### src/rtl/regfile_mp_sb.sv
// Multi-port byte-maskable integer register file with a per-register busy scoreboard.
// Optional same-cycle write-to-read forwarding when REGFILE_BYPASS_EN is defined.
module regfile_mp_sb #(
  parameter int NUM_REGS = 32,
  parameter int XLEN     = 32,
  parameter int NUM_RD   = 2,
  parameter int NUM_WR   = 2,
  parameter int ZERO_REG = 1,
  localparam int AW      = $clog2(NUM_REGS),
  localparam int BW      = XLEN / 8
) (
  input  logic                     clk,
  input  logic                     rst,
  input  logic [NUM_RD*AW-1:0]     rd_addr,
  output logic [NUM_RD*XLEN-1:0]   rd_data,
  output logic [NUM_RD-1:0]        rd_busy,
  input  logic [NUM_WR-1:0]        wr_en,
  input  logic [NUM_WR*AW-1:0]     wr_addr,
  input  logic [NUM_WR*XLEN-1:0]   wr_data,
  input  logic [NUM_WR*BW-1:0]     wr_be,
  input  logic                     rsv_en,
  input  logic [AW-1:0]            rsv_addr,
  output logic                     rsv_ok,
  output logic [NUM_REGS-1:0]      busy_vec
);

  logic [XLEN-1:0]     mem_q [NUM_REGS];
  logic [XLEN-1:0]     mem_d [NUM_REGS];
  logic [NUM_REGS-1:0] busy_q;
  logic [NUM_REGS-1:0] busy_d;

  function automatic logic is_zero(input logic [AW-1:0] a);
    return (ZERO_REG != 0) && (a == '0);
  endfunction

  // busy_q[0] is never set when ZERO_REG=1, so x0 reservations are always accepted.
  assign rsv_ok   = rsv_en & ~busy_q[rsv_addr];
  assign busy_vec = busy_q;

  // Ports are applied in index order so the highest-index port owns each contested byte.
  always_comb begin
    mem_d  = mem_q;
    busy_d = busy_q;
    for (int p = 0; p < NUM_WR; p++) begin
      if (wr_en[p] && !is_zero(wr_addr[p*AW +: AW])) begin
        for (int b = 0; b < BW; b++) begin
          if (wr_be[p*BW+b])
            mem_d[wr_addr[p*AW +: AW]][b*8 +: 8] = wr_data[p*XLEN + b*8 +: 8];
        end
        busy_d[wr_addr[p*AW +: AW]] = 1'b0;
      end
    end
    // Writeback clears first, then an accepted reservation re-arms the bit.
    if (rsv_ok && !is_zero(rsv_addr))
      busy_d[rsv_addr] = 1'b1;
  end

  always_ff @(posedge clk) begin
    if (rst) begin
      for (int i = 0; i < NUM_REGS; i++)
        mem_q[i] <= '0;
      busy_q <= '0;
    end else begin
      mem_q  <= mem_d;
      busy_q <= busy_d;
    end
  end

  always_comb begin
    rd_data = '0;
    rd_busy = '0;
    for (int k = 0; k < NUM_RD; k++) begin
      rd_data[k*XLEN +: XLEN] = mem_q[rd_addr[k*AW +: AW]];
      rd_busy[k]              = busy_q[rd_addr[k*AW +: AW]];
`ifdef REGFILE_BYPASS_EN
      for (int p = 0; p < NUM_WR; p++) begin
        if (wr_en[p] && (wr_addr[p*AW +: AW] == rd_addr[k*AW +: AW])) begin
          for (int b = 0; b < BW; b++) begin
            if (wr_be[p*BW+b])
              rd_data[k*XLEN + b*8 +: 8] = wr_data[p*XLEN + b*8 +: 8];
          end
          rd_busy[k] = 1'b0;
        end
      end
`endif
      if (is_zero(rd_addr[k*AW +: AW])) begin
        rd_data[k*XLEN +: XLEN] = '0;
        rd_busy[k]              = 1'b0;
      end
    end
  end

endmodule

### config.mk
export PLATFORM = ihp-sg13g2
export DESIGN_NAME = regfile_mp_sb
export DESIGN_NICKNAME = d
export VERILOG_FILES = /design/src/rtl/regfile_mp_sb.sv
export SDC_FILE = /design/constraint.sdc
export NUM_CORES = 2
export LEC_CHECK = 0
export ABC_CLOCK_PERIOD_IN_PS = 1390
export BUFFER_PORTS_ARGS = -buffer_cell sg13g2_buf_1
export CORE_MARGIN = 30
export CORE_UTILIZATION = 30
export CTS_CLUSTER_DIAMETER = 60
export DETAILED_ROUTE_END_ITERATION = 10
export GPL_TIMING_DRIVEN = 0
export MAX_ROUTING_LAYER = Metal4
export PLACE_DENSITY_LB_ADDON = 0.25
export SLEW_MARGIN = 20
export SYNTH_ARGS = -nofsm -noshare
export SYNTH_HDL_FRONTEND = slang
export SYNTH_SLANG_ARGS = --single-unit
### constraint.sdc
create_clock -name clk -period 1.39 [get_ports clk]
set_input_delay 0 -clock clk [delete_from_list [all_inputs] [get_ports clk]]
set_output_delay 0 -clock clk [all_outputs]
set_load 0.02 [all_outputs]
# == After elaboration in Yosys (flattened, before gate mapping) ==
# Index checks and enable logic that the tools add are counted.
# op_classes
n_reduce_logical,16
n_lt_le_gt_ge,14
mux,65
bitwise,11
# ops
operator,count
1024-bit 2-to-1 mux,16
1024-bit bitwise mux,8
32-bit demux with 5-bit select,8
32-bit 2-to-1 mux,11
32-bit binary-select mux with 5-bit select,2
32-bit bitwise AND,2
32-bit inverter,2
24-bit 2-to-1 mux,2
16-bit 2-to-1 mux,2
32-bit OR,1
5-bit by 6-bit < comparator with 1-bit output (second input constant),5
5-bit logical NOT,5
6-bit >= comparator (second input constant),4
5-bit inverter with 6-bit output,4
8-bit 2-to-1 mux,2
1-bit binary-select mux with 5-bit select,3
1-bit demux with 5-bit select,3
5-bit by 1-bit >= comparator with 1-bit output (second input constant),3
6-bit by 1-bit < comparator with 1-bit output (second input constant),2
1-bit logical AND,8
1-bit 2-to-1 mux,8
1-bit logical NOT,3
1-bit bitwise AND,1
1-bit inverter,1
# word_totals
in_bits,102
register_bits,1056
out_inout_bits,99
word_cells,139

# == Longest topological paths before layout ==
# depth
depth_word,29
ltp_mapped,11
mapped_depth_nobuf,5

# == Worst setup path before layout ==
# Ideal clock, no wire load.
# synth_timing
path_type,register to register
from,"reg busy_q[15], in the netlist busy_vec[15]"
to,"reg busy_q[22], in the netlist busy_vec[22]"
arrival_time_ns,0.978
setup_time_ns,0.131
synth_period_minus_slack_ns,1.109
t_required_ns,1.259
n_path_buf,3
setup_slack_ns,0.281
stages_incl_launch_ff,9
cell_sequence,dfrbpq_1 -> buf_1 -> mux4_1 -> nand2b_1 -> a21o_1 -> buf_2 -> nand4_1 -> buf_2 -> o21ai_1
# synth_between
elab_chain_cells,6
# synth_rtl
element,line_no,source
from (decl),29,logic [NUM_REGS-1:0] busy_q;
from (signal assigned),65,busy_q <= busy_d;
1-bit binary-select mux with 5-bit select,37,assign rsv_ok = rsv_en & ~busy_q[rsv_addr];
1-bit 2-to-1 mux (not written as such),37,
1-bit inverter,37,
1-bit bitwise AND,37,
1-bit logical AND,54,if (rsv_ok && !is_zero(rsv_addr))
32-bit 2-to-1 mux,54,
# Every way passes these cells. The select of a mux whose other input is x is not followed.
# A chain may end at the register's enable or synchronous reset.

# == Final worst setup path ==
# layout_timing
from,in wr_addr[1]
to,"reg busy_q[1], in the netlist busy_vec[1]"
# layout_between
elab_chain_cells,11
# layout_rtl
element,line_no,source
from (decl),18,"input logic [NUM_WR*AW-1:0] wr_addr,"
5-bit by 6-bit < comparator with 1-bit output (not written as such) / 5-bit by 1-bit >= comparator with 1-bit output (equally long branches),50,busy_d[wr_addr[p*AW +: AW]] = 1'b0;
1-bit logical AND (not written as such),50,
1-bit 2-to-1 mux (not written as such),50,
1-bit demux with 5-bit select,50,
32-bit inverter (no source line),--,
32-bit bitwise AND (no source line),--,
32-bit 2-to-1 mux (*),45,if (wr_en[p] && !is_zero(wr_addr[p*AW +: AW])) begin
32-bit bitwise AND (no source line),--,
32-bit 2-to-1 mux (*),45,
32-bit OR (no source line),--,
32-bit 2-to-1 mux (*),54,
# Every way passes the cells marked *; elsewhere a longest branch is shown, timed or not.

==> impl_summary.txt <==
----------------------------------------------------
[Global route]
  Wire length of the first global-routing pass ... 1100000 µm
  Global-route usage over all layers ... 28.0%
  Via count of the first global-routing pass ... 79600
  Largest net degree at the start of global routing ... 17
  Number of antenna violations at the first check in global routing ... 30
  Residual overflow from global routing ... 0

[Clock network]
  TritonCTS clock tree ... built
  Clock tree buffer depth ... 4
  H-tree levels ... 5
  Insertion delay to the later sink of the worst-skew pair ... 0.60 ns
  Clock slew at the register clock pins of the worst setup and hold paths ... 0.03 ns
  Clk root buf ... sg13g2_buf_16
  CTS Buf Count ... 234
  TritonCTS sink count ... 1023

[Yosys]
  Mean post-synth cell area ... 17.0 µm²
  Warnings, synthesis ... 1
  Post-synthesis cell type with the largest combined area ... sg13g2_dfrbpq_1
  Area of the mapped netlist ... 139000 µm²
  Flip-flop and latch count after synthesis ... 1023
  Proportion of synthesized chip area in sequential cells ... 36.2%
  Post-synthesis cell count ... 8148
  Synth top area share ... 36.2%
  Cells taking the most area after synthesis ... sg13g2_dfrbpq_1 (36%), sg13g2_mux4_1 (12%), sg13g2_mux2_1 (7.3%)
  Post-synthesis cell type count ... 40

[STA]
  Shortest period the worst path allows ... 2.45 ns
  Slew Viols, Final ... 0
  Max Clk Rate ... 0.408 GHz
  Ratio of final minimum period to clock period ... 176%
  Relative slew slack ... 66.6%
  Setup TNS Final ... -644.07 ns
  Slew at the pin with the worst max-slew slack ... 0.837 ns
  Setup clock skew after layout ... 0.0235 ns
  Unrepaired setup endpoints after global routing ... yes
  Number of max-fanout violations in the final report ... 7
  Hold Worst Slack ... 0.180 ns
  Worst path setup slack after routing ... -1.06 ns
  Final count of hold timing violations ... 0
  Setup violations, final ... 1090

[Detailed routing]
  Remaining number of nets flagged by the antenna check after routing ... 0
  Metal2 wire length ... 289000 µm
  Detailed-routing iteration count for the pre-antenna-repair pass ... 11
  Metal4 routed WL ... 195000 µm
  Detail-routed via count per cell ... 9.21
  Metal3 Wirelength ... 431000 µm
  Total via count after detailed routing ... 99400
  DRC violation total after the first TritonRoute iteration ... 24300
  Routed length per instance ... 84.9 µm
  Final routed DRC violation total ... 838
  Routed wire length ... 916000 µm

[Cells and area]
  Area added between synthesis and finish ... 27.7%
  Leading cell type in the layout, fill and taps excluded ... sg13g2_nor2_1
  Share of layout cells above drive strength 1 ... 20.8%
  Layout Utilization ... 38.5%
  Net count, final ... 10700
  Commonest cells after routing, fill and taps aside ... sg13g2_nor2_1 (1366), sg13g2_tiehi (1023), sg13g2_buf_1 (942), sg13g2_dfrbpq_1 (752), sg13g2_nor3_1 (701)

[Placed design]
  Port Buffers ... 104
  GP Congestion ... 0.934
  Post-DP HPWL ... 709000 µm

[Die]
  Tap cells ... 0
  Die Footprint ... 547000 µm²
  DIE WIDTH ... 740 µm
  Effective utilization at floorplan ... 30.2%
  Rows ... 179
  Top Ports ... 201
  Die Ht ... 740 µm
  Core outline area ... 460000 µm²

[Outcome]
  Violations in the final reports ... design-rule violations, max-fanout violations, negative setup slack
  Result of the run ... finished with violations

[Setup path]
  Crit path required time ... 1.86 ns
  Largest fanout on the critical path ... 8
  Category of the most critical setup path ... in2reg
  Sort of element at the end of the critical path ... flip-flop
  Startpoint of the worst register-to-register path ... busy_vec[30]$_SDFF_PP0_
  Endpoint arrival time on the critical path ... 2.91 ns
  Category of the worst setup path launch point ... input pin
  CP startpoint ... wr_addr[1]

[Pwr]
  Leakage Power ... 18900 nW
  Total power consumption of the routed design ... 0.0969 W
  Highest ir drop seen on vdd ... 26.2 mV
  Pwr per Cell Area ... 548 nW/µm²

[Hold path]
  Start point of the worst hold path ... wr_addr[9]
  Worst Hold Class ... in2reg

[Run]
  Number of maximum-capacitance constraint violations ... 0

----------------------------------------------------
==> stage by stage <==
stage / std cells / instance area, µm² / setup slack [ns]
2_1_floorplan: 9170 / 146000 / 0.281
3_3_place_gp: 9274 / 147000 / -1.29
3_5_place_dp: 10100 / 153000 / -3.46
4_1_cts: 10600 / 175000 / -0.804
5_1_grt: 10800 / 177000 / -1.08
6_report: 10800 / 177000 / -1.06
==> Yosys cell counts <==
| cell | n |
|---|---|
| sg13g2_or4_1 | 3 |
| sg13g2_nand3b_1 | 11 |
| sg13g2_a22oi_1 | 211 |
| sg13g2_nor4_2 | 11 |
| sg13g2_and2_1 | 134 |
| sg13g2_inv_1 | 78 |
| sg13g2_nor4_1 | 11 |
| sg13g2_nand3_1 | 87 |
| sg13g2_a221oi_1 | 634 |
| sg13g2_or3_1 | 7 |
| sg13g2_a21oi_2 | 1 |
| sg13g2_nor3_2 | 60 |
| sg13g2_tiehi | 1 |
| sg13g2_o21ai_1 | 387 |
| sg13g2_a21o_1 | 18 |
| sg13g2_inv_4 | 1 |
| sg13g2_nor2b_1 | 276 |
| sg13g2_buf_1 | 390 |
| sg13g2_nand2b_1 | 55 |
| sg13g2_nor2_2 | 25 |
| sg13g2_mux2_1 | 558 |
| sg13g2_nor3_1 | 712 |
| sg13g2_nand2b_2 | 2 |
| sg13g2_nand4_1 | 91 |
| sg13g2_nand2_1 | 232 |
| sg13g2_inv_2 | 5 |
| sg13g2_buf_8 | 209 |
| sg13g2_tielo | 1 |
| sg13g2_buf_2 | 359 |
| sg13g2_a21oi_1 | 319 |
| sg13g2_nor2b_2 | 5 |
| sg13g2_and4_1 | 4 |
| sg13g2_nand2_2 | 23 |
| sg13g2_dfrbpq_1 | 1023 |
| sg13g2_mux4_1 | 425 |
| sg13g2_and3_1 | 37 |
| sg13g2_nor2_1 | 1386 |
| sg13g2_buf_4 | 329 |
| sg13g2_buf_16 | 15 |
| sg13g2_or2_1 | 12 |
==> cell type report <==
class | count | area (µm²)
fillers | 28600 | 283000
repair buffers | 1256 | 15500
flip-flops and latches | 1023 | 50600
multi-input cells | 5737 | 71900
clock buffers | 293 | 12600
inverters | 84 | 494
plain buffers | 1266 | 17600
diodes | 31 | 169
tie cells | 1024 | 7430
clock inverters | 77 | 593
==> per-layer routing <==
layer   global-route usage, %  share of wire [%]  vias up
Metal4                   8.51                 21        0
Metal3                   35.5                 47    15100
Metal2                   38.4                 32    49200
Metal1                      -                  -    35100
Metal5                      -                  0        -
==> state kept, by name (all words and copies together) (netlist names) <==
signal	flops
busy_vec	31
mem_q	992
==> worst max-delay path, stage by stage <==
cell and delay [ns]:
sg13g2_buf_8 0.06, sg13g2_dlygate4sd3_1 0.59, sg13g2_nand3b_1 0.16, sg13g2_buf_4 0.12, sg13g2_buf_1 0.44, sg13g2_buf_8 0.23
sg13g2_buf_2 0.28, sg13g2_nor2_2 0.23, sg13g2_nor2_1 0.42, sg13g2_nand3_1 0.21, sg13g2_o21ai_1 0.07
==> power breakdown <==
part,internal [W],switching (W)
logic,0.00420,0.00914
registers,0.0403,0.000272
clock network,0.0293,0.0136
total,0.0739,0.0230
==> worst paths after layout <==
kind / end / slack [ns] / cells past startpoint
worst max-delay path: busy_vec[1]$_SDFF_PP0_ / -1.06 / 11
worst max register to register: busy_vec[6]$_SDFF_PP0_ / 0.04 / 9
worst min register to register: mem_q[817]$_SDFF_PP0_ / 0.33 / 2
worst min-delay path: mem_q[257]$_SDFF_PP0_ / 0.18 / 7
==> repair_timing <==
item | CTS | global route
setup buffers | 137 | 33
resized for setup | 1223 | 154
hold buffers | 111 | 93
endpoints found under the setup margin | 968 | 885
pin swaps | 157 | 72
hold endpoints to repair | 479 | 387
==> kinds of logic (layout without fill, tap and decap cells) <==
| logic type | count (synthesis) | after routing | share of synthesized area [%] |
|---|---|---|---|
| AOI/OAI and AO/OA | 1570 | 1570 | 13.1 |
| buffers and inverters | 1386 | 2976 | 12.2 |
| DFF | 1023 | 1023 | 36.2 |
| muxes | 983 | 983 | 19.0 |
| other | 2 | 1055 | 0.0105 |
| and+or+nand+nor | 3184 | 3184 | 19.5 |
Power figures use the tool's default switching activity.
